File: src/rtl/xsleenacore_palram_arbiter.sv
// Palette RAM arbiter: shares the split LSB/MSB palette RAMs between pixel fetch,
// a small CPU write buffer and blocking CPU reads, with a starvation escape for the CPU.
module xsleenacore_palram_arbiter #(
    parameter int WFIFO_DEPTH = 2,
    parameter int STARVE_MAX  = 15
) (
    input  logic        clk,
    input  logic        RSTn,
    input  logic        PIX_CEN,
    input  logic        BLKn,
    input  logic [8:0]  VID_ADDR,
    output logic [11:0] VID_DATA,
    output logic        VID_HOLD,
    input  logic        CPU_REQ,
    input  logic        CPU_RW,
    input  logic [9:0]  CPU_AB,
    input  logic [7:0]  CPU_DIN,
    output logic [7:0]  CPU_DOUT,
    output logic        CPU_ACK,
    output logic        CPU_WAITn,
    output logic [8:0]  RAM_ADDR,
    output logic [7:0]  RAM_DIN,
    output logic        RAM_LSB_CE,
    output logic        RAM_MSB_CE,
    output logic        RAM_WE,
    input  logic [7:0]  RAM_LSB_Q,
    input  logic [7:0]  RAM_MSB_Q
);

    localparam int AW = (WFIFO_DEPTH > 2) ? $clog2(WFIFO_DEPTH) : 1;
    localparam logic [AW:0] FULL_CNT   = (AW+1)'(WFIFO_DEPTH);
    localparam logic [7:0]  STARVE_LIM = 8'(STARVE_MAX);

    typedef enum logic [2:0] {S_IDLE, S_DRAIN, S_ISSUE, S_CAPTURE, S_ACK} state_t;

    typedef struct packed {
        logic [9:0] ab;
        logic [7:0] din;
    } wr_entry_t;

    state_t     state, state_nxt;
    logic [1:0] rst_sync;
    logic       rst_ok;

    wr_entry_t  fifo_mem [WFIFO_DEPTH];
    wr_entry_t  fifo_head;
    logic [AW-1:0] wr_ptr, rd_ptr;
    logic [AW:0]   fifo_cnt;
    logic       fifo_empty, fifo_full;

    logic [7:0] starve_cnt;
    logic       video_slot, demand, starve, vid_own, free_slot;
    logic       drain, rd_issue, push, wr_stall;
    logic [8:0] addr_q;
    logic       rd_bank;
    logic       vid_s1, blank_s1, hold_s1;

    // Reset release is resynchronised; nothing owns the RAM until rst_ok rises.
    always_ff @(posedge clk or negedge RSTn) begin
        if (!RSTn) rst_sync <= 2'b00;
        else       rst_sync <= {rst_sync[0], 1'b1};
    end
    assign rst_ok = rst_sync[1];

    assign fifo_empty = (fifo_cnt == '0);
    assign fifo_full  = (fifo_cnt == FULL_CNT);
    assign fifo_head  = fifo_mem[rd_ptr];

    // Ownership: video > write drain > CPU read, unless the CPU has been starved.
    assign video_slot = PIX_CEN & BLKn;
    assign demand     = CPU_REQ | ~fifo_empty;
    assign starve     = video_slot & demand & (starve_cnt == STARVE_LIM);
    assign vid_own    = rst_ok & video_slot & ~starve;
    assign free_slot  = rst_ok & ~vid_own;
    assign drain      = free_slot & ~fifo_empty;
    assign rd_issue   = free_slot & fifo_empty & (state == S_ISSUE) & CPU_REQ;
    assign push       = rst_ok & (state == S_IDLE) & CPU_REQ & ~CPU_RW & (~fifo_full | drain);
    assign wr_stall   = rst_ok & (state == S_IDLE) & CPU_REQ & ~CPU_RW & fifo_full & ~drain;

    always_ff @(posedge clk) begin
        if (push) fifo_mem[wr_ptr] <= '{ab: CPU_AB, din: CPU_DIN};
    end

    always_ff @(posedge clk or negedge RSTn) begin
        if (!RSTn) begin
            wr_ptr   <= '0;
            rd_ptr   <= '0;
            fifo_cnt <= '0;
        end else begin
            if (push)  wr_ptr <= wr_ptr + 1'b1;
            if (drain) rd_ptr <= rd_ptr + 1'b1;
            case ({push, drain})
                2'b10:   fifo_cnt <= fifo_cnt + 1'b1;
                2'b01:   fifo_cnt <= fifo_cnt - 1'b1;
                default: fifo_cnt <= fifo_cnt;
            endcase
        end
    end

    // Counts consecutive video wins against a waiting CPU; any freed cycle restarts it.
    always_ff @(posedge clk or negedge RSTn) begin
        if (!RSTn)                 starve_cnt <= '0;
        else if (vid_own & demand) starve_cnt <= starve_cnt + 1'b1;
        else                       starve_cnt <= '0;
    end

    always_comb begin
        RAM_ADDR   = addr_q;
        RAM_DIN    = 8'h00;
        RAM_LSB_CE = 1'b0;
        RAM_MSB_CE = 1'b0;
        RAM_WE     = 1'b0;
        if (vid_own) begin
            RAM_ADDR   = VID_ADDR;
            RAM_LSB_CE = 1'b1;
            RAM_MSB_CE = 1'b1;
        end else if (drain) begin
            RAM_ADDR   = fifo_head.ab[8:0];
            RAM_DIN    = fifo_head.din;
            RAM_WE     = 1'b1;
            RAM_LSB_CE = ~fifo_head.ab[9];
            RAM_MSB_CE = fifo_head.ab[9];
        end else if (rd_issue) begin
            RAM_ADDR   = CPU_AB[8:0];
            RAM_LSB_CE = ~CPU_AB[9];
            RAM_MSB_CE = CPU_AB[9];
        end
    end

    always_ff @(posedge clk or negedge RSTn) begin
        if (!RSTn) addr_q <= '0;
        else       addr_q <= RAM_ADDR;
    end

    // Pixel pipe: slot in t, RAM data in t+1, VID_DATA/VID_HOLD visible in t+2.
    always_ff @(posedge clk or negedge RSTn) begin
        if (!RSTn) begin
            vid_s1   <= 1'b0;
            blank_s1 <= 1'b0;
            hold_s1  <= 1'b0;
            VID_DATA <= '0;
            VID_HOLD <= 1'b0;
        end else begin
            vid_s1   <= vid_own;
            blank_s1 <= rst_ok & PIX_CEN & ~BLKn;
            hold_s1  <= rst_ok & starve;
            VID_HOLD <= hold_s1;
            if (vid_s1)        VID_DATA <= {RAM_MSB_Q[3:0], RAM_LSB_Q};
            else if (blank_s1) VID_DATA <= '0;
        end
    end

    always_ff @(posedge clk or negedge RSTn) begin
        if (!RSTn) begin
            rd_bank  <= 1'b0;
            CPU_DOUT <= 8'hFF;
        end else begin
            if (rd_issue) rd_bank <= CPU_AB[9];
            if (state == S_CAPTURE && CPU_REQ) CPU_DOUT <= rd_bank ? RAM_MSB_Q : RAM_LSB_Q;
        end
    end

    always_ff @(posedge clk or negedge RSTn) begin
        if (!RSTn) state <= S_IDLE;
        else       state <= state_nxt;
    end

    always_comb begin
        state_nxt = state;
        case (state)
            S_IDLE: begin
                if (rst_ok && CPU_REQ) begin
                    if (CPU_RW)    state_nxt = fifo_empty ? S_ISSUE : S_DRAIN;
                    else if (push) state_nxt = S_ACK;
                end
            end
            S_DRAIN:   if (!CPU_REQ) state_nxt = S_IDLE; else if (fifo_empty) state_nxt = S_ISSUE;
            S_ISSUE:   if (!CPU_REQ) state_nxt = S_IDLE; else if (rd_issue) state_nxt = S_CAPTURE;
            S_CAPTURE: state_nxt = CPU_REQ ? S_ACK : S_IDLE;
            S_ACK:     state_nxt = S_IDLE;
            default:   state_nxt = S_IDLE;
        endcase
    end

    always_comb begin
        CPU_ACK   = 1'b0;
        CPU_WAITn = 1'b1;
        case (state)
            S_IDLE:                      CPU_WAITn = ~wr_stall;
            S_DRAIN, S_ISSUE, S_CAPTURE: CPU_WAITn = 1'b0;
            S_ACK:                       CPU_ACK   = 1'b1;
            default:                     CPU_WAITn = 1'b1;
        endcase
    end

endmodule

File: config.mk
export PLATFORM = asap7
export DESIGN_NAME = xsleenacore_palram_arbiter
export DESIGN_NICKNAME = d
export VERILOG_FILES = /design/src/rtl/xsleenacore_palram_arbiter.sv
export SDC_FILE = /design/constraint.sdc
export NUM_CORES = 1
export LEC_CHECK = 0
export BUFFER_PORTS_ARGS = -buffer_cell BUFx3_ASAP7_75t_R
export CAP_MARGIN = 15
export CELL_PAD_IN_SITES_DETAIL_PLACEMENT = 1
export CELL_PAD_IN_SITES_GLOBAL_PLACEMENT = 2
export CORE_UTILIZATION = 39
export CORNER = TC
export DETAILED_ROUTE_END_ITERATION = 10
export HOLD_SLACK_MARGIN = 3.0
export PLACE_DENSITY_LB_ADDON = 0.1
export SETUP_SLACK_MARGIN = 20.0
export SYNTH_ARGS = -nofsm -noshare
export SYNTH_HDL_FRONTEND = slang
export SYNTH_SLANG_ARGS = --single-unit
File: constraint.sdc
# times in ps, capacitances in fF
create_clock -name clk -period 880 [get_ports clk]
set_input_delay 0 -clock clk [delete_from_list [all_inputs] [get_ports clk]]
set_output_delay 0 -clock clk [all_outputs]
set_load 2 [all_outputs]
File: asap7_excerpts/config.mk
# Some lines of asap7/config.mk
# A value set with ?= is a default, which the design's own settings replace.
export DONT_USE_CELLS          = *x1p*_ASAP7* *xp*_ASAP7*
export DONT_USE_CELLS          += SDF* ICG*
export MIN_ROUTING_LAYER       ?= M2
export MIN_CLK_ROUTING_LAYER   ?= M4
export MAX_ROUTING_LAYER       ?= M7
File: asap7_excerpts/tech.lef
# Some lines of asap7/lef/asap7_tech_1x_201209.lef
LAYER M1
  TYPE ROUTING ;
  DIRECTION VERTICAL ;
  PITCH 0.036 ;
  WIDTH 0.018 ;
END M1
LAYER M2
  TYPE ROUTING ;
  DIRECTION HORIZONTAL ;
  WIDTH 0.018 ;
  PITCH 0.045 0.036 ;
END M2
LAYER M3
  TYPE ROUTING ;
  DIRECTION VERTICAL ;
  PITCH 0.036 ;
  WIDTH 0.018 ;
END M3
LAYER M4
  TYPE ROUTING ;
  DIRECTION HORIZONTAL ;
  PITCH 0.048 ;
  WIDTH 0.024 ;
END M4
LAYER M5
  TYPE ROUTING ;
  DIRECTION VERTICAL ;
  PITCH 0.048 ;
  WIDTH 0.024 ;
END M5
LAYER M6
  TYPE ROUTING ;
  DIRECTION HORIZONTAL ;
  PITCH 0.064 ;
  WIDTH 0.032 ;
END M6
LAYER M7
  TYPE ROUTING ;
  DIRECTION VERTICAL ;
  PITCH 0.064 ;
  WIDTH 0.032 ;
  TYPE ROUTING ;
  DIRECTION VERTICAL ;
END M7
# Some lines of asap7/lef/asap7sc7p5t_28_R_1x_220121a.lef
SITE asap7sc7p5t
  CLASS CORE ;
  SIZE 0.054 BY 0.270 ;
END asap7sc7p5t
File: asap7_excerpts/setRC.tcl
# Some lines of asap7/setRC.tcl
# kohm/um and fF/um, for estimates until the routed wires are extracted.
set_layer_rc -layer M2 -resistance 4.62311E-02 -capacitance 1.84542E-01
set_layer_rc -layer M3 -resistance 3.63251E-02 -capacitance 1.53955E-01
set_layer_rc -layer M4 -resistance 2.03083E-02 -capacitance 1.89434E-01
set_layer_rc -layer M5 -resistance 1.93005E-02 -capacitance 1.71593E-01
set_layer_rc -layer M6 -resistance 1.18619E-02 -capacitance 1.76146E-01
set_layer_rc -layer M7 -resistance 1.25311E-02 -capacitance 1.47030E-01
set_wire_rc -signal -resistance 3.23151E-02 -capacitance 1.73323E-01
set_wire_rc -clock -resistance 5.13971E-02 -capacitance 1.44549E-01
File: asap7_excerpts/cells.lib
/* An excerpt, not the whole library; the values are those that the flow read. Cells: for some kinds
   of gate, the type with the most total area after synthesis (run 1). It also covers part of the
   worst setup path after layout (run 1). Delay tables are given for some arcs of that path, cut to
   the rows and columns near its slews and loads. Where several tables fit an arc's edges, the
   slowest sets its delay; tables that set no delay on this path are left out. Further tables are
   examples, with their first few index points only. All files have the units and conditions of the
   first. Other cells, attributes and tables are omitted. */
/* asap7/lib/NLDM/asap7sc7p5t_AO_RVT_TT_nldm_211120.lib.gz */
library (asap7sc7p5t_AO_RVT_TT_nldm_211120) {
  delay_model : table_lookup;
  capacitive_load_unit (1,ff);
  leakage_power_unit : "1pW";
  time_unit : "1ps";
  voltage_unit : "1V";
  nom_temperature : 25;
  nom_voltage : 0.7;
  operating_conditions (PVT_0P7V_25C) {
    process : 1;
    temperature : 25;
    voltage : 0.7;
  }
  lu_table_template (delay_template_7x7_x1) {
    variable_1 : input_net_transition;
    variable_2 : total_output_net_capacitance;
  }
  cell (AO21x1_ASAP7_75t_R) {
    area : 0.08748;
    pin (Y) {
      direction : output;
      function : "(A1 * A2) + (B)";
      timing () {
        related_pin : "A2";
        timing_sense : positive_unate;
        timing_type : combinational;
        cell_fall (delay_template_7x7_x1) {
          index_1 ("5, 10, 20");
          index_2 ("1.44, 2.88");
          values ( \
            "21.9158, 27.1458", \
            "23.341, 28.467", \
            "26.3504, 31.5679" \
          );
        }
      }
    }
    pin (A1) {
      direction : input;
      capacitance : 0.556025;
    }
    pin (A2) {
      direction : input;
      capacitance : 0.57002;
    }
    pin (B) {
      direction : input;
      capacitance : 0.570737;
    }
  }
  cell (AO221x1_ASAP7_75t_R) {
    area : 0.1458;
    pin (Y) {
      direction : output;
      function : "(A1 * A2) + (B1 * B2) + (C)";
      timing () {
        related_pin : "B1";
        timing_sense : positive_unate;
        timing_type : combinational;
        when : "(A1 * !A2 * B2 * !C)";
        cell_fall (delay_template_7x7_x1) {
          index_1 ("20, 40, 80");
          index_2 ("1.44, 2.88");
          values ( \
            "34.3809, 40.309", \
            "40.2273, 46.1038", \
            "48.2305, 54.4412" \
          );
        }
      }
    }
    pin (A1) {
      direction : input;
      capacitance : 0.47191;
    }
    pin (A2) {
      direction : input;
      capacitance : 0.437606;
    }
    pin (B1) {
      direction : input;
      capacitance : 0.517836;
    }
    pin (B2) {
      direction : input;
      capacitance : 0.484954;
    }
    pin (C) {
      direction : input;
      capacitance : 0.481658;
    }
  }
}
/* asap7/lib/NLDM/asap7sc7p5t_INVBUF_RVT_TT_nldm_220122.lib.gz */
library (asap7sc7p5t_INVBUF_RVT_TT_nldm_211120) {
  lu_table_template (delay_template_7x7_x1) {
    variable_1 : input_net_transition;
    variable_2 : total_output_net_capacitance;
  }
  cell (BUFx3_ASAP7_75t_R) {
    area : 0.08748;
    pin (Y) {
      direction : output;
      function : "A";
      timing () {
        related_pin : "A";
        timing_sense : positive_unate;
        timing_type : combinational;
        cell_fall (delay_template_7x7_x1) {
          index_1 ("10, 20, 40");
          index_2 ("1.44, 2.88");
          values ( \
            "18.3329, 20.5664", \
            "22.0225, 24.2364", \
            "28.2286, 30.5576" \
          );
        }
      }
    }
    pin (A) {
      direction : input;
      capacitance : 0.62959;
    }
  }
  cell (INVx1_ASAP7_75t_R) {
    area : 0.04374;
    leakage_power () {
      value : 51.1588;
    }
    pin (Y) {
      direction : output;
      function : "!A";
    }
    pin (A) {
      direction : input;
      capacitance : 0.619928;
    }
  }
  cell (INVx2_ASAP7_75t_R) {
    area : 0.05832;
    pin (Y) {
      direction : output;
      function : "!A";
      timing () {
        related_pin : "A";
        timing_sense : negative_unate;
        timing_type : combinational;
        cell_rise (delay_template_7x7_x1) {
          index_1 ("20, 40");
          index_2 ("5.76, 11.52, 23.04");
          values ( \
            "20.7805, 32.1129, 54.7735", \
            "27.8112, 39.6002, 62.1793" \
          );
        }
      }
    }
    pin (A) {
      direction : input;
      capacitance : 1.19281;
    }
  }
}
/* asap7/lib/NLDM/asap7sc7p5t_OA_RVT_TT_nldm_211120.lib.gz */
library (asap7sc7p5t_OA_RVT_TT_nldm_211120) {
  cell (OA21x2_ASAP7_75t_R) {
    area : 0.10206;
    leakage_power () {
      value : 177.822;
    }
    pin (Y) {
      direction : output;
      function : "(A1 * B) + (A2 * B)";
    }
    pin (A1) {
      direction : input;
      capacitance : 0.554684;
    }
    pin (A2) {
      direction : input;
      capacitance : 0.584891;
    }
    pin (B) {
      direction : input;
      capacitance : 0.572654;
    }
  }
}
/* asap7/lib/NLDM/asap7sc7p5t_SEQ_RVT_TT_nldm_220123.lib */
library (asap7sc7p5t_SEQ_RVT_TT_nldm_220123) {
  lu_table_template (delay_template_7x7) {
    variable_1 : input_net_transition;
    variable_2 : total_output_net_capacitance;
  }
  power_lut_template (passive_power_template_7x1) {
    variable_1 : input_transition_time;
  }
  cell (DFFASRHQNx1_ASAP7_75t_R) {
    area : 0.37908;
    leakage_power () {
      value : 288.555;
    }
    pin (QN) {
      direction : output;
      function : "IQN";
      timing () {
        related_pin : "CLK";
        timing_sense : non_unate;
        timing_type : rising_edge;
        cell_fall (delay_template_7x7) {
          index_1 ("20, 40");
          index_2 ("2.88, 5.76");
          values ( \
            "72.3062, 85.7377", \
            "77.9739, 91.4094" \
          );
        }
      }
    }
    pin (CLK) {
      direction : input;
      capacitance : 0.462899;
      internal_power () {
        when : "(!D * !RESETN * !SETN * !QN)";
        rise_power (passive_power_template_7x1) {
          index_1 ("5, 10, 20");
          values ( \
            "0.267014, 0.264108, 0.259228" \
          );
        }
      }
    }
    pin (D) {
      direction : input;
      capacitance : 0.561679;
    }
    pin (RESETN) {
      direction : input;
      capacitance : 0.73979;
    }
    pin (SETN) {
      direction : input;
      capacitance : 1.07945;
    }
    ff (IQN,IQNN) {
      clear : "!SETN";
      clocked_on : "CLK";
      next_state : "!D";
      preset : "!RESETN";
    }
  }
}
/* asap7/lib/NLDM/asap7sc7p5t_SIMPLE_RVT_TT_nldm_211120.lib.gz */
library (asap7sc7p5t_SIMPLE_RVT_TT_nldm_211120) {
  lu_table_template (delay_template_7x7_x1) {
    variable_1 : input_net_transition;
    variable_2 : total_output_net_capacitance;
  }
  cell (NOR2x2_ASAP7_75t_R) {
    area : 0.1458;
    pin (Y) {
      direction : output;
      function : "(!A * !B)";
      timing () {
        related_pin : "B";
        timing_sense : negative_unate;
        timing_type : combinational;
        cell_fall (delay_template_7x7_x1) {
          index_1 ("80, 160");
          index_2 ("5.76, 11.52");
          values ( \
            "35.2838, 48.8873", \
            "47.4939, 66.1956" \
          );
        }
      }
    }
    pin (A) {
      direction : input;
      capacitance : 1.93079;
    }
    pin (B) {
      direction : input;
      capacitance : 2.05083;
    }
  }
  cell (OR4x1_ASAP7_75t_R) {
    area : 0.10206;
    leakage_power () {
      value : 88.8269;
    }
    pin (Y) {
      direction : output;
      function : "(A) + (B) + (C) + (D)";
    }
    pin (A) {
      direction : input;
      capacitance : 0.596175;
    }
    pin (B) {
      direction : input;
      capacitance : 0.551855;
    }
    pin (C) {
      direction : input;
      capacitance : 0.547777;
    }
    pin (D) {
      direction : input;
      capacitance : 0.567232;
    }
  }
  cell (OR4x2_ASAP7_75t_R) {
    area : 0.11664;
    pin (Y) {
      direction : output;
      function : "(A) + (B) + (C) + (D)";
      timing () {
        related_pin : "D";
        timing_sense : positive_unate;
        timing_type : combinational;
        cell_fall (delay_template_7x7_x1) {
          index_1 ("20, 40, 80, 160");
          index_2 ("2.88, 5.76, 11.52");
          values ( \
            "53.0483, 60.4721, 72.4576", \
            "56.423, 63.8221, 75.8434", \
            "62.1038, 69.6292, 81.6375", \
            "70.2597, 78.069, 90.4628" \
          );
        }
      }
    }
    pin (A) {
      direction : input;
      capacitance : 0.594252;
    }
    pin (B) {
      direction : input;
      capacitance : 0.551577;
    }
    pin (C) {
      direction : input;
      capacitance : 0.548324;
    }
    pin (D) {
      direction : input;
      capacitance : 0.565738;
    }
  }
}
### Word level (Yosys, flattened, before mapping)

Memory sizes are Yosys's and may differ from the RTL's.
Cells that the tools add are included.

| storage, ports and cells | value |
|---|---|
| bits in registers | 51 |
| memory bits (writable) | 36 |
| output and inout port bits | 43 |
| logic and storage cells | 104 |
| memories | 1 |

Memory list:

| memory | words | bits a word | read ports | clocked after Yosys merged registers in | write ports | RTL line | text |
|---|---|---|---|---|---|---|---|
| fifo_mem | 2 | 18 | 1 | 0 | 1 | 45 | `wr_entry_t fifo_mem [WFIFO_DEPTH];` |

| operators by class | value |
|---|---|
| $add $sub $neg | 5 |
| equal/unequal tests | 12 |
| multiplexer cells | 32 |
| bitwise operators | 32 |
| reduce and logical (&&, ||, !) cells | 8 |

Operators by type and width:

| cell | count |
|---|---|
| 8-bit 2-to-1 mux | 4 |
| 9-bit 2-to-1 mux | 3 |
| 12-bit 2-to-1 mux | 2 |
| 3-bit 2-to-1 mux | 8 |
| 1-bit bitwise AND | 20 |
| 3-bit case mux with 4 select lines | 1 |
| 1-bit 2-to-1 mux | 11 |
| 1-bit inverter | 10 |
| 3-bit != test, second input constant | 3 |
| 8-bit by 1-bit adder with 8-bit output, second input constant | 1 |
| 8-bit by 4-bit equality test with 1-bit output, second input constant | 1 |
| 3-bit by 2-bit equality test with 1-bit output, second input constant | 2 |
| 2-bit equality test, second input constant | 2 |
| 2-bit case mux with 2 select lines | 1 |
| 4-bit AND reduction | 1 |
| 2-bit nonzero test | 2 |
| 3-bit by 1-bit equality test with 1-bit output, second input constant | 1 |
| 3-bit equality test, second input constant | 1 |
| 3-bit zero test | 1 |
| 3-bit OR reduction | 1 |
| 1-bit adder, second input constant | 2 |
| 2-bit by 1-bit adder with 2-bit output, second input constant | 1 |
| 2-bit by 1-bit equality test with 1-bit output, second input constant | 1 |
| 1-bit logical AND | 2 |
| other kinds (6) | 7 |

### Logic depth before layout (Yosys ltp)

Gate-level depths: netlist (run 1).

| depth | value |
|---|---|
| depth in word-level cells | 16 |
| gate-level depth with buffers | 8 |
| mapped depth without buffers | 6 |

### Worst setup path before layout (run 1)

Ideal clock, no wire load.

| timing path | value |
|---|---|
| kind | register to register |
| start point | register starve_cnt[0] |
| end point | memory fifo_mem[1][15] in the netlist's numbering |
| library setup time | 21.2 ps |
| data arrival time | 300.5 ps |
| data required time | 858.8 ps |
| slack | 558.3 ps |
| cell stages (with the launch flop) | 8 |
| path through | DFFASRHQNx1 -> OR4x2 -> AO21x1 -> OA211x2 -> BUFx6f -> BUFx6f -> OR4x1 -> OAI21x1 |

| on the way | value |
|---|---|
| cells in the longest elaborated chain, start to end | 11 |

Ends and longest elaborated chain:

| item | RTL line | text |
|---|---|---|
| start: declaration | 51 | `logic [7:0] starve_cnt;` |
| start signal: assignment | 103 | `else if (vid_own & demand) starve_cnt <= starve_cnt + 1'b1;` |
| 8-bit by 4-bit equality test with 1-bit output | 72 | `assign starve = video_slot & demand & (starve_cnt == STARVE_LIM);` |
| 1-bit bitwise AND | 72 |  |
| 1-bit inverter | 73 | `assign vid_own = rst_ok & video_slot & ~starve;` |
| 1-bit bitwise AND | 73 |  |
| 1-bit inverter | 74 | `assign free_slot = rst_ok & ~vid_own;` |
| 1-bit bitwise AND | 74 |  |
| 1-bit bitwise AND | 75 | `assign drain = free_slot & ~fifo_empty;` |
| 1-bit OR | 77 | `assign push = rst_ok & (state == S_IDLE) & CPU_REQ & ~CPU_RW & (~fifo_full \| drain);` |
| 1-bit bitwise AND | 77 |  |
| 1-bit 2-to-1 mux | 81 | `if (push) fifo_mem[wr_ptr] <= '{ab: CPU_AB, din: CPU_DIN};` |
| 1-bit 2-to-1 mux (not written as such) | 81 |  |
| end: declaration | 45 |  |

No other way between the ends.

### Worst setup path after layout (run 1)

| timing path | value |
|---|---|
| start point | register starve_cnt[0] |
| end point | output port RAM_ADDR[2] |

| on the way | value |
|---|---|
| cells in the longest elaborated chain, start to end | 12 |
| elaborated cells between the ends (all ways) | 13 |
| classes of those cells | eq/ne: 1; mux: 3; bitwise: 9 |

Ends and longest elaborated chain:

| item | RTL line | text |
|---|---|---|
| 8-bit by 4-bit equality test with 1-bit output (*) | 72 |  |
| 1-bit bitwise AND (*) | 72 |  |
| 1-bit inverter (*) | 73 |  |
| 1-bit bitwise AND (*) | 73 |  |
| 1-bit inverter | 74 |  |
| 1-bit bitwise AND | 74 |  |
| 1-bit bitwise AND (3 in a row) | 76 | `assign rd_issue = free_slot & fifo_empty & (state == S_ISSUE) & CPU_REQ;` |
| 9-bit 2-to-1 mux | 123 | `end else if (rd_issue) begin` |
| 9-bit 2-to-1 mux | 117 | `end else if (drain) begin` |
| 9-bit 2-to-1 mux (*) | 113 | `if (vid_own) begin` |
| end: declaration | 21 | `output logic [8:0] RAM_ADDR,` |

Every way passes the cells marked *; elsewhere a longest branch is shown, timed or not.

### Use of the excerpt's cells after synthesis (run 1)

Cells by type:

| cell type | count | total area (um2) |
|---|---|---|
| DFFASRHQNx1 | 51 | 19.333 |
| OA21x2 | 47 | 4.797 |
| OR4x1 | 39 | 3.980 |
| INVx1 | 90 | 3.937 |
| AO21x1 | 32 | 2.799 |
| AO221x1 | 8 | 1.166 |
| BUFx3 | 4 | 0.350 |
| NOR2x2 | 1 | 0.146 |
| OR4x2 | 1 | 0.117 |
| INVx2 | 1 | 0.058 |
| types not in the excerpt (23) | 212 | 28.008 |
| all cells | 486 | 64.691 |

### Cell delays on the worst setup path of the routed design (run 1)

Extracted parasitics: loads include the wires, and delays are computed at the effective capacitance, not at the whole load.

| start of the path | value |
|---|---|
| kind | register to output |
| launch clock arrival | 65.7 ps |

Arc by arc:

| cell type | arc | edges | wire delay to the input (ps) | slew at the input (ps) | load capacitance (fF) | arc delay (ps) | arrival at the output (ps) |
|---|---|---|---|---|---|---|---|
| DFFASRHQNx1 | CLK -> QN | rise -> fall | 0.0 | 27.2 | 3.83 | 78.6 | 144.3 |
| OR4x2 | D -> Y | fall -> fall | 0.3 | 45.7 | 4.96 | 62.2 | 206.8 |
| OR4x1 | D -> Y | fall -> fall | 0.8 | 31.6 | 1.34 | 45.0 | 252.6 |
| AO21x1 | A2 -> Y | fall -> fall | 0.1 | 18.5 | 2.86 | 30.8 | 283.5 |
| INVx2 | A -> Y | fall -> rise | 0.5 | 24.6 | 17.04 | 43.1 | 327.1 |
| NOR2x2 | B -> Y | rise -> fall | 4.2 | 83.1 | 6.93 | 38.3 | 369.5 |
| AO221x1 | B1 -> Y | fall -> fall | 1.0 | 45.5 | 2.02 | 43.6 | 414.2 |
| BUFx3 | A -> Y | fall -> fall | 0.2 | 22.1 | 2.42 | 24.0 | 438.4 |

| at the end point | value |
|---|---|
| data arrival time | 438.7 ps |
| data required time | 880.0 ps |
| slack | 441.3 ps |

==> results of run 1 <==
-- flip-flops by register name, summed over array words and instances (netlist names), 2 cells and up --
name / count
fifo_cnt: 2
CPU_DOUT: 8
state: 3
VID_DATA: 12
addr_q: 9
starve_cnt: 8
rst_sync: 2
fifo_mem: 36
-- layout by cell type (no fill, tap or decap), drive strengths merged, types with 2 or more instances in the layout --
cell / synthesis / layout
AND2: 13 / 13
AND3: 22 / 22
AND4: 5 / 5
AND5: 2 / 2
AO21: 32 / 32
AO22: 4 / 4
AO221: 8 / 8
AOI21: 9 / 9
BUF: 34 / 248
DFFASRHQN: 51 / 51
DFFHQN: 36 / 36
INV: 91 / 94
NAND2: 33 / 33
NOR2: 4 / 4
NOR3: 4 / 4
OA21: 47 / 47
OA211: 27 / 27
OAI21: 6 / 6
OR2: 3 / 3
OR3: 5 / 5
OR4: 40 / 40
TIEHI: 1 / 52
XOR2: 4 / 4
-- tightest hold or removal path: stages --
cell and delay [ps]:
BUFx2 13, BUFx3 22, AO21x1 22, AOI22x1 10
AO22x1 20
-- layout make-up --
cell class,instances,area [µm²],share of cell area [%]
clock buffer,13,2.08,2.38
clock inverter,3,0.219,0.249
inverter,91,3.99,4.56
multi-input combinational,273,28.1,32.0
sequential,87,29.8,34.0
tap,94,2.74,3.13
tie,52,2.27,2.59
timing repair buffer,235,18.5,21.1
-- report_power, final --
| part | switching (µW) | leakage (µW) | total, µW | internal, µW |
|---|---|---|---|---|
| clock | 41.8 | 0.00311 | 90.0 | 48.2 |
| combinational | 108 | 0.0486 | 238 | 130 |
| sequential | 34.3 | 0.0167 | 211 | 177 |
-- stage by stage --
step	cell area, µm²	cells	utilization, %	setup WS, ps	power (µW)
floorplan	66.9	537	-	558	380
global placement	75.0	690	46.0	466	431
detailed placement	75.0	690	46.0	461	434
CTS	87.7	848	53.8	444	541
global route	87.7	848	53.8	426	559
finish	87.7	848	53.8	441	539
-- final timing paths --
| kind | startpoint | to |
|---|---|---|
| setup / recovery | starve_cnt[0]$_DFF_PN0_ | RAM_ADDR[2] |
| setup reg to reg | rst_sync[1]$_DFF_PN0_ | fifo_mem[0][4]$_DFFE_PP_ |
| min in group asynchronous | RSTn | CPU_DOUT[2]$_DFFE_PN1P_ |
| hold reg to reg | hold_s1$_DFF_PN0_ | VID_HOLD$_DFF_PN0_ |
| hold / removal | CPU_REQ | state[1]$_DFFE_PN0P_ |
| max in group asynchronous | RSTn | CPU_DOUT[6]$_DFFE_PN1P_ |
-- metal layers --
metal	up-vias	track usage [%]	wire length, µm
M2	2997	19.3	628
M6	0	0	0
M5	0	3.23	61
M4	72	1.67	89
M3	273	19.7	839
M7	-	0	0
M1	2125	-	-
-- kinds of logic after synthesis --
logic type / Yosys count / share of synthesized area [%]
AO/OA/AOI/OAI: 135 / 22.3
other: 1 / 0.0676
buffers and inverters: 125 / 10.4
flip-flops: 87 / 46.1
XOR/XNOR: 5 / 1.24
AND/OR/NAND/NOR: 133 / 19.8
-- what timing repair did --
action / 4_1_cts / 5_1_grt
hold buffers: 142 / 0
hold endpoints to repair: 131 / 0
setup buffers: 0 / 0
==> results by group, run 1 <==
Setup path
  – R2R cell count: 5
  – Worst path bufs/invs: 2
  – Worst R2R Setup Slack: 448 ps
  – Critical Path End Type: output port
  – Crit Path Max Fanout: 23
  – Critical Path Max Stage Delay: 79 ps
  – Number of cells on the critical path: 7
  – Startpoint Class: flip-flop
  – Crit path max-delay family: simple AND/OR/NAND/NOR gates
  – Critical path data required time: 880 ps
  – Setup Crit Path Kind: reg -> out
  – Worst path arrival time: 439 ps
  – Critical-path cell list: OR4x2 > OR4x1 > AO21x1 > INVx2 > NOR2x2 > AO221x1 > BUFx3
  – Slowest-stage cell, CP: DFFASRHQNx1

Placement
  – Dpl hpwl: 1050 µm
  – RePlAce Congestion: 0.546
  – I/O Buffers: 91

Clock network
  – Total CTS buffers: 9
  – CTS tree: done
  – H-tree depth: 3
  – Clock slew at reported path FFs: 27 ps
  – Root Driver: BUFx4
  – Skew-Pair Late Insertion Delay: 66 ps
  – PostCTS Resize Cnt: 0
  – CTS sink count: 87
  – Clock Path Buffers: 2

Final layout
  – N_diodes: 0
  – Fin nets: 798
  – Number of fill cells: 1215
  – Share of layout cells above drive strength 1: 46.3%
  – Area grow syn2layout: 35.6%

STA
  – Slew HR: 25.9%
  – Clock skew: 4.36 ps
  – Worst Max-Slew Pin Slew: 237 ps
  – Setup TNS: 0 ps
  – Minimum clock period: 439 ps
  – Final setup vio count: 0
  – RSZ-0062 raised after global routing: false
  – Final max-slew violation count: 0
  – Period Utilization, post-route: 49.9%
  – F_max: 2.28 GHz
  – Worst hold slack: 5.71 ps
  – Final Hold Violating Endpoints: 0

Worst hold path
  – Tightest Hold Check Type: in -> reg
  – Hold Path Stages: 5

Synth
  – Ys async rst share: 58.6%
  – Seq cells post-synth: 87
  – Synthesized area per cell: 0.133 µm²
  – Seq/Total Area, Yosys: 46.1%
  – Largest cells by area after synthesis: DFFASRHQNx1 30%, DFFHQNx1 16%, OA21x2 7.4%, OR4x1 6.2%, INVx1 6.1%
  – Yosys top cell area share: 29.9%
  – Synth cell count leaders: 90 x INVx1, 51 x DFFASRHQNx1, 47 x OA21x2
  – Top FF cell, synth: DFFASRHQNx1
  – Synth area leader: DFFASRHQNx1
  – Most used standard cell by instance count after synthesis: INVx1
  – Cells after synthesis: 486
  – Netlist Area Pre-Place: 64.7 µm²
  – Distinct cell type count after synthesis: 33
  – Syn. warnings: 1

Floorplanning
  – Row Count: 47
  – Die H: 14.9 µm
  – Die width: 14.9 µm
  – DIE AREA: 221 µm²
  – IO Pins: 92
  – Starting density of the core: 39.7%
  – Core area: 163 µm²

Global routing
  – Grt ovf: 0
  – Vias in the first global route: 5541
  – Pin count of the biggest net entering global routing: 50
  – First-pass GRT wire length: 2640 µm
  – GRT Total Usage: 9.07%

Run status
  – Status: complete, no violations

Drt
  – DRC: 0
  – TritonRoute pass-1 iters: 4
  – Vias/cell: 6.45
  – Routed WL: 1620 µm
  – Vias: 5467
  – Post-DRT Antenna Nets: 0
  – Iter 0 DRT Violations: 112
  – Drt wl/cell: 1.91 µm

Job
  – Max cap viols: 0

Pwr
  – Pleak: 0.0684 µW
  – Power Density: 6140 mW/mm²
  – VDD IR-drop max: 1.65 mV
Power figures use the tool's default switching activity.
==> inputs of run 2 (changes only) <==
Settings changed: ABC_AREA set to 1, CORE_UTILIZATION 39 to 33.
Clock period 880 ps to 380 ps, I/O delays scaled along.
==> results by group, run 2 <==
Run status
  – Status: complete, no violations

Placement
  – Worst slack, placed: 0.491 ps
  – Dpl hpwl: 1100 µm
  – I/O Buffers: 91
  – RePlAce Congestion: 0.533
  – DP Cell Count: 723
  – DP Area: 77.9 µm²

Setup path
  – Crit Path Max Fanout: 7
  – Slowest-stage cell, CP: DFFASRHQNx1
  – CP most frequent cell: NOR2x1
  – Startpoint Class: flip-flop
  – Worst path bufs/invs: 2
  – Worst path arrival time: 363 ps
  – Critical Path End Type: output port
  – Critical-path cell list: NOR2x1 > NAND2x1 > NOR2x1 > AOI21x1 > NOR2x2 > NAND2x1 > BUFx6f > OAI21x1 > NOR2x1 > OAI21x1 > BUFx3
  – Critical Path Max Stage Delay: 66 ps
  – Crit path max-delay family: simple AND/OR/NAND/NOR gates
  – Setup Crit Path Kind: reg -> out
  – Critical path data required time: 380 ps

Drt
  – TritonRoute pass-1 iters: 3
  – Vias: 5459
  – Drt wl/cell: 1.82 µm
  – Vias/cell: 5.84
  – Routed WL: 1700 µm
  – Iter 0 DRT Violations: 73
  – DRC: 0
  – Post-DRT Antenna Nets: 0

Pwr
  – VDD IR-drop max: 3.85 mV
  – Power Density: 13500 mW/mm²
  – Pleak: 0.0769 µW

Final layout
  – Final instance area: 94.8 µm²
  – Area taken by multi-input logic gates: 30.6 µm²
  – Biggest register: fifo_mem
  – Commonest non-fill, non-tap cell in the layout: BUFx2
  – Most frequent cells in the layout: 175 x BUFx2, 116 x BUFx3, 72 x INVx1, 68 x AO21x1, 59 x OAI21x1
  – Number of fill cells: 1377
  – Share of layout cells above drive strength 1: 43.8%
  – Area grow syn2layout: 44.6%
  – Layout Cells excl Fill: 935
  – Final core utilization: 49.0%
  – Top Registers: fifo_mem: 36 flops, VID_DATA: 12 flops, addr_q: 9 flops
  – Largest register FFs: 36
  – N_diodes: 0
  – Seq. cell area: 29.8 µm²
  – Fin nets: 877

Clock network
  – CTS tree: done
  – Skew-Pair Late Insertion Delay: 65 ps
  – CTS sink count: 87
  – Clock Path Buffers: 2
  – Clock slew at reported path FFs: 29 ps
  – Root Driver: BUFx4
  – H-tree depth: 3
  – Total CTS buffers: 9

Synth
  – Synth area leader: DFFASRHQNx1
  – Largest cells by area after synthesis: DFFASRHQNx1 29%, DFFHQNx1 16%, OAI21x1 10%, AO21x1 9.1%, NAND2x1 5.7%
  – Most used standard cell by instance count after synthesis: INVx1
  – Cells after synthesis: 489
  – Syn. warnings: 1
  – Top FF cell, synth: DFFASRHQNx1
  – Ys async rst share: 58.6%
  – Seq/Total Area, Yosys: 45.5%
  – Synthesized area per cell: 0.134 µm²
  – Seq cells post-synth: 87
  – Distinct cell type count after synthesis: 27
  – Netlist Area Pre-Place: 65.6 µm²
  – Synth cell count leaders: 72 x INVx1, 68 x AO21x1, 59 x OAI21x1
  – Yosys top cell area share: 29.5%

Global routing
  – GRT Total Usage: 7.96%
  – Grt ovf: 0
  – Pin count of the biggest net entering global routing: 44
  – Vias in the first global route: 5394
  – First-pass GRT wire length: 2660 µm

Floorplanning
  – Die width: 16.1 µm
  – Core area: 193 µm²
  – Starting density of the core: 33.9%
  – DIE AREA: 259 µm²
  – IO Pins: 92
  – Row Count: 51
  – Die H: 16.1 µm

STA
  – Period Utilization, post-route: 95.4%
  – Final setup vio count: 0
  – PnR worst setup slack: 17.5 ps
  – Worst hold slack: 5.95 ps
  – Slew HR: 36.4%
  – Final max-slew violation count: 0
  – Clock skew: 4.46 ps
  – F_max: 2.76 GHz
  – RSZ-0062 raised after global routing: true
  – Final Hold Violating Endpoints: 0
  – Minimum clock period: 362 ps
  – Worst Max-Slew Pin Slew: 204 ps

Job
  – Max cap viols: 0

Worst hold path
  – Tightest Hold Check Type: in -> reg
==> run 2: layout make-up <==
cell class | count | area share [%]
Timing Repair Buffer | 300 | 25.5
Multi-Input combinational cell | 305 | 32.3
Tie cell | 52 | 2.40
Inverter | 73 | 3.40
Sequential cell | 87 | 31.5
Clock inverter | 5 | 0.431
Clock buffer | 11 | 1.37
Tap cell | 102 | 3.14
==> run 2: stage by stage <==
| stage | power (µW) | setup TNS [ps] |
|---|---|---|
| detailed placement | 1060 | 0 |
| finish | 1280 | 0 |
| floorplan | 924 | 0 |
| global placement | 1050 | 0 |
| CTS | 1280 | 0 |
| global route | 1340 | -6.86 |
==> run 2: power breakdown <==
part / leakage [µW] / switching (µW) / total, µW / internal, µW
sequential: 0.0169 / 59.3 / 463 / 403
combinational: 0.0579 / 324 / 652 / 328
clock: 0.00208 / 98.7 / 167 / 68.7
==> run 2: what timing repair did <==
action | in CTS | in global routing
endpoints found under the setup margin | 29 | 35
pin swaps | 5 | 4
gates resized for setup | 9 | 1
cloned | 0 | 0
setup buffers | 10 | 11
hold endpoints to repair | 131 | 19
hold buffers | 151 | 24
==> run 2: worst paths after layout <==
check	startpoint	depth (start not counted)	slack (ps)	end
min in group asynchronous	RSTn	6	15	CPU_DOUT[3]$_DFFE_PN1P_
worst min register to register	rst_sync[0]$_DFF_PN0_	1	44	rst_sync[1]$_DFF_PN0_
worst max register to register	fifo_cnt[1]$_DFFE_PN0P_	12	33	fifo_mem[1][4]$_DFFE_PP_
worst max-delay path	starve_cnt[1]$_DFF_PN0_	11	18	RAM_ADDR[8]
worst min-delay path	CPU_RW	6	6	state[1]$_DFFE_PN0P_
max in group asynchronous	RSTn	6	284	addr_q[8]$_DFF_PN0_
==> run 2: per-layer routing <==
metal / global-route usage, % / vias to the layer above / wire length, µm
M1: - / 2206 / -
M7: 0 / - / 0
M4: 1.90 / 72 / 103
M5: 2.88 / 0 / 83
M3: 16.3 / 232 / 834
M6: 0 / 0 / 0
M2: 17.8 / 2949 / 680
==> run 2: cell families (layout without fill, tap and decap cells) <==
kind of cell	count (synthesis)	in the layout	share of synthesized area [%]
AOI/OAI and AO/OA	163	163	26.0
and+or+nand+nor	139	139	19.7
buffers and inverters	96	389	8.05
DFF	87	87	45.5
xor gates and xnor gates	3	3	0.734
other	1	52	0.0667
==> run 2: worst reg2reg max path, delay by kind of cell (launching register included) <==
kind            cells  stage delay, ps
flops               1              73
simple gates        5              94
buf+inv             4             103
compound gates      3              63
==> inputs of run 3 (changes only) <==
Settings changed: CORE_UTILIZATION 33 to 37, SKIP_LAST_GASP set to 1.
Clock period 380 ps to 350 ps, I/O delays scaled along.
==> results by group, run 3 (synthesized netlist as in run 2, its figures left out) <==
Run status
  – Status: finished, violations left
  – Failing checks: negative setup slack

Setup path
  – Worst path arrival time: 362 ps
  – Critical path data required time: 350 ps
  – R2R cell count: 12
  – CP most frequent cell: NOR2x1
  – Reg2reg end: fifo_mem[1][1]$_DFFE_PP_
  – Worst R2R Setup Slack: 27 ps
  – Setup Crit Path Kind: reg -> out
  – Slowest-stage cell, CP: DFFASRHQNx1
  – Startpoint Class: flip-flop
  – Crit Path Max Fanout: 6
  – Crit path max-delay family: simple AND/OR/NAND/NOR gates
  – R2r startpoint: fifo_cnt[1]$_DFFE_PN0P_
  – Worst path bufs/invs: 2
  – Critical-path cell list: NOR2x1 > NAND2x1 > NOR2x1 > AOI21x1 > NOR2x2 > NAND2x2 > BUFx6f > OAI21x1 > NOR2x1 > OAI21x1 > BUFx3
  – Critical Path End Type: output port
  – Critical Path Max Stage Delay: 65 ps

Final layout
  – N_diodes: 0
  – Final instance area: 96.1 µm²
  – Seq. cell area: 29.8 µm²
  – Number of fill cells: 1305
  – Area grow syn2layout: 46.6%
  – Share of layout cells above drive strength 1: 44.3%
  – Layout Cells excl Fill: 934
  – Fin nets: 880
  – Top Registers: fifo_mem: 36 flops, VID_DATA: 12 flops, addr_q: 9 flops
  – Area taken by multi-input logic gates: 30.9 µm²
  – Commonest non-fill, non-tap cell in the layout: BUFx2
  – Largest register FFs: 36
  – Most frequent cells in the layout: 161 x BUFx2, 124 x BUFx3, 72 x INVx1, 68 x AO21x1, 59 x OAI21x1
  – Biggest register: fifo_mem
  – Final core utilization: 54.7%

Pwr
  – Power Density: 14800 mW/mm²
  – Pleak: 0.0802 µW
  – Switch Pwr: 526 µW
  – Reg power frac: 35.3%
  – Switching part of the total: 37.0%
  – Int Pwr: 897 µW
  – Clk network pwr share: 13.5%
  – Power share of the combinational group: 51.2%
  – Total chip power: 1420 µW
  – VDD IR-drop max: 3.47 mV

Placement
  – DP Cell Count: 722
  – DP Area: 78.3 µm²
  – I/O Buffers: 91
  – Dpl hpwl: 1070 µm
  – RePlAce Congestion: 0.548

Worst hold path
  – Tightest Hold Check Type: in -> reg
  – Hold Path Stages: 6
  – Min-Delay Endpoint: addr_q[6]$_DFF_PN0_
  – Hold Crit Start: VID_ADDR[6]

Floorplanning
  – IO Pins: 92
  – Die H: 15.3 µm
  – Row Count: 49
  – Core area: 176 µm²
  – Die width: 15.3 µm
  – Starting density of the core: 37.3%
  – DIE AREA: 234 µm²

Drt
  – M3 wire length: 899 µm
  – Routed WL: 1740 µm
  – Iter 0 DRT Violations: 89
  – Vias: 5619
  – Post-DRT Antenna Nets: 0
  – Max Used Layer: M5
  – TritonRoute pass-1 iters: 4
  – Vias/cell: 6.02
  – Routed length on M4: 101 µm
  – M2 Wirelength: 676 µm
  – Drt wl/cell: 1.86 µm
  – DRC: 0

Global routing
  – First-pass GRT wire length: 2770 µm
  – Vias in the first global route: 5683
  – Pin count of the biggest net entering global routing: 46
  – GRT Total Usage: 9.31%
  – Grt ovf: 0

STA
  – Setup TNS: -105 ps
  – F_max: 2.76 GHz
  – RSZ-0062 raised after global routing: true
  – Final Hold Violating Endpoints: 0
  – Slew HR: 32.3%
  – Final setup vio count: 11
  – Worst Max-Slew Pin Slew: 217 ps
  – Clock skew: 4.50 ps
  – PnR worst setup slack: -12.1 ps
  – Minimum clock period: 362 ps
  – Period Utilization, post-route: 103%
  – Final max-slew violation count: 0

Clock network
  – Total CTS buffers: 9
  – Root Driver: BUFx4
  – CTS sink count: 87
  – Clock slew at reported path FFs: 27 ps
  – CTS tree: done
  – Clock Path Buffers: 2
  – Skew-Pair Late Insertion Delay: 65 ps
  – H-tree depth: 3

Job
  – Max cap viols: 0
[run 3: changes by cell type in the layout (fill, tap and decap cells not counted), moves of 4 or more]
cell    before  now
BUFx4f       0    4
BUFx3      116  124
BUFx2      175  161
BUFx6f       9   14
[run 3: layout make-up]
class                           instances  share of cell area, %
Inverter                               73                   3.37
Sequential cell                        87                   31.0
Multi-Input combinational cell        306                   32.2
Tie cell                               52                   2.37
Clock inverter                          3                  0.197
Tap cell                               98                   2.97
Timing Repair Buffer                  302                   26.2
Clock buffer                           13                   1.73
[run 3: worst min-delay path, stage by stage]
cell	delay, ps
BUFx2	15
BUFx3	16
BUFx2	17
NAND2x1	12
OAI21x1	9
BUFx2	19
[run 3: timing repair]
action,CTS,global route
resized for setup,24,9
cloned,5,0
pin swaps,14,11
setup endpoints to repair,65,47
hold buffers,154,6
hold endpoints to repair,123,5
setup buffers,22,9
[run 3: worst max path at each step]
stage	start	endpoint	slack, ps	cells after the start
after floorplan	fifo_cnt[1]$_DFFE_PN0P_	addr_q[6]$_DFF_PN0_	13	10
after global placement	starve_cnt[0]$_DFF_PN0_	fifo_mem[1][4]$_DFFE_PP_	11	10
after detailed placement	starve_cnt[0]$_DFF_PN0_	fifo_mem[1][1]$_DFFE_PP_	4	10
after CTS	starve_cnt[0]$_DFF_PN0_	RAM_ADDR[7]	-15	11
after global routing	starve_cnt[1]$_DFF_PN0_	RAM_ADDR[8]	-29	11
final	starve_cnt[1]$_DFF_PN0_	RAM_ADDR[7]	-12	11
[run 3: power by group through the flow]
stage | clock network, µW | logic, µW | registers, µW
2_1_floorplan | 0 | 500 | 505
3_3_place_gp | 0 | 636 | 513
3_5_place_dp | 0 | 642 | 515
4_1_cts | 195 | 721 | 503
5_1_grt | 203 | 764 | 510
6_report | 192 | 728 | 503
[run 3: per-stage QoR]
| stage | hold WS [ps] | worst slack (ps) |
|---|---|---|
| after detailed placement | 21.5 | 4.17 |
| after global routing | 2.91 | -29.3 |
| after CTS | 1.70 | -14.7 |
| after global placement | 21.5 | 11.0 |
| after floorplan | -26.7 | 12.7 |
| final | 4.85 | -12.1 |
[run 3: routing by layer]
layer  global-route usage (%)  vias to the layer above
M1                          -                     2213
M2                       20.3                     3133
M3                       20.1                      209
M4                       1.87                       64
M5                       2.85                        0
M6                          0                        0
M7                          0                        -
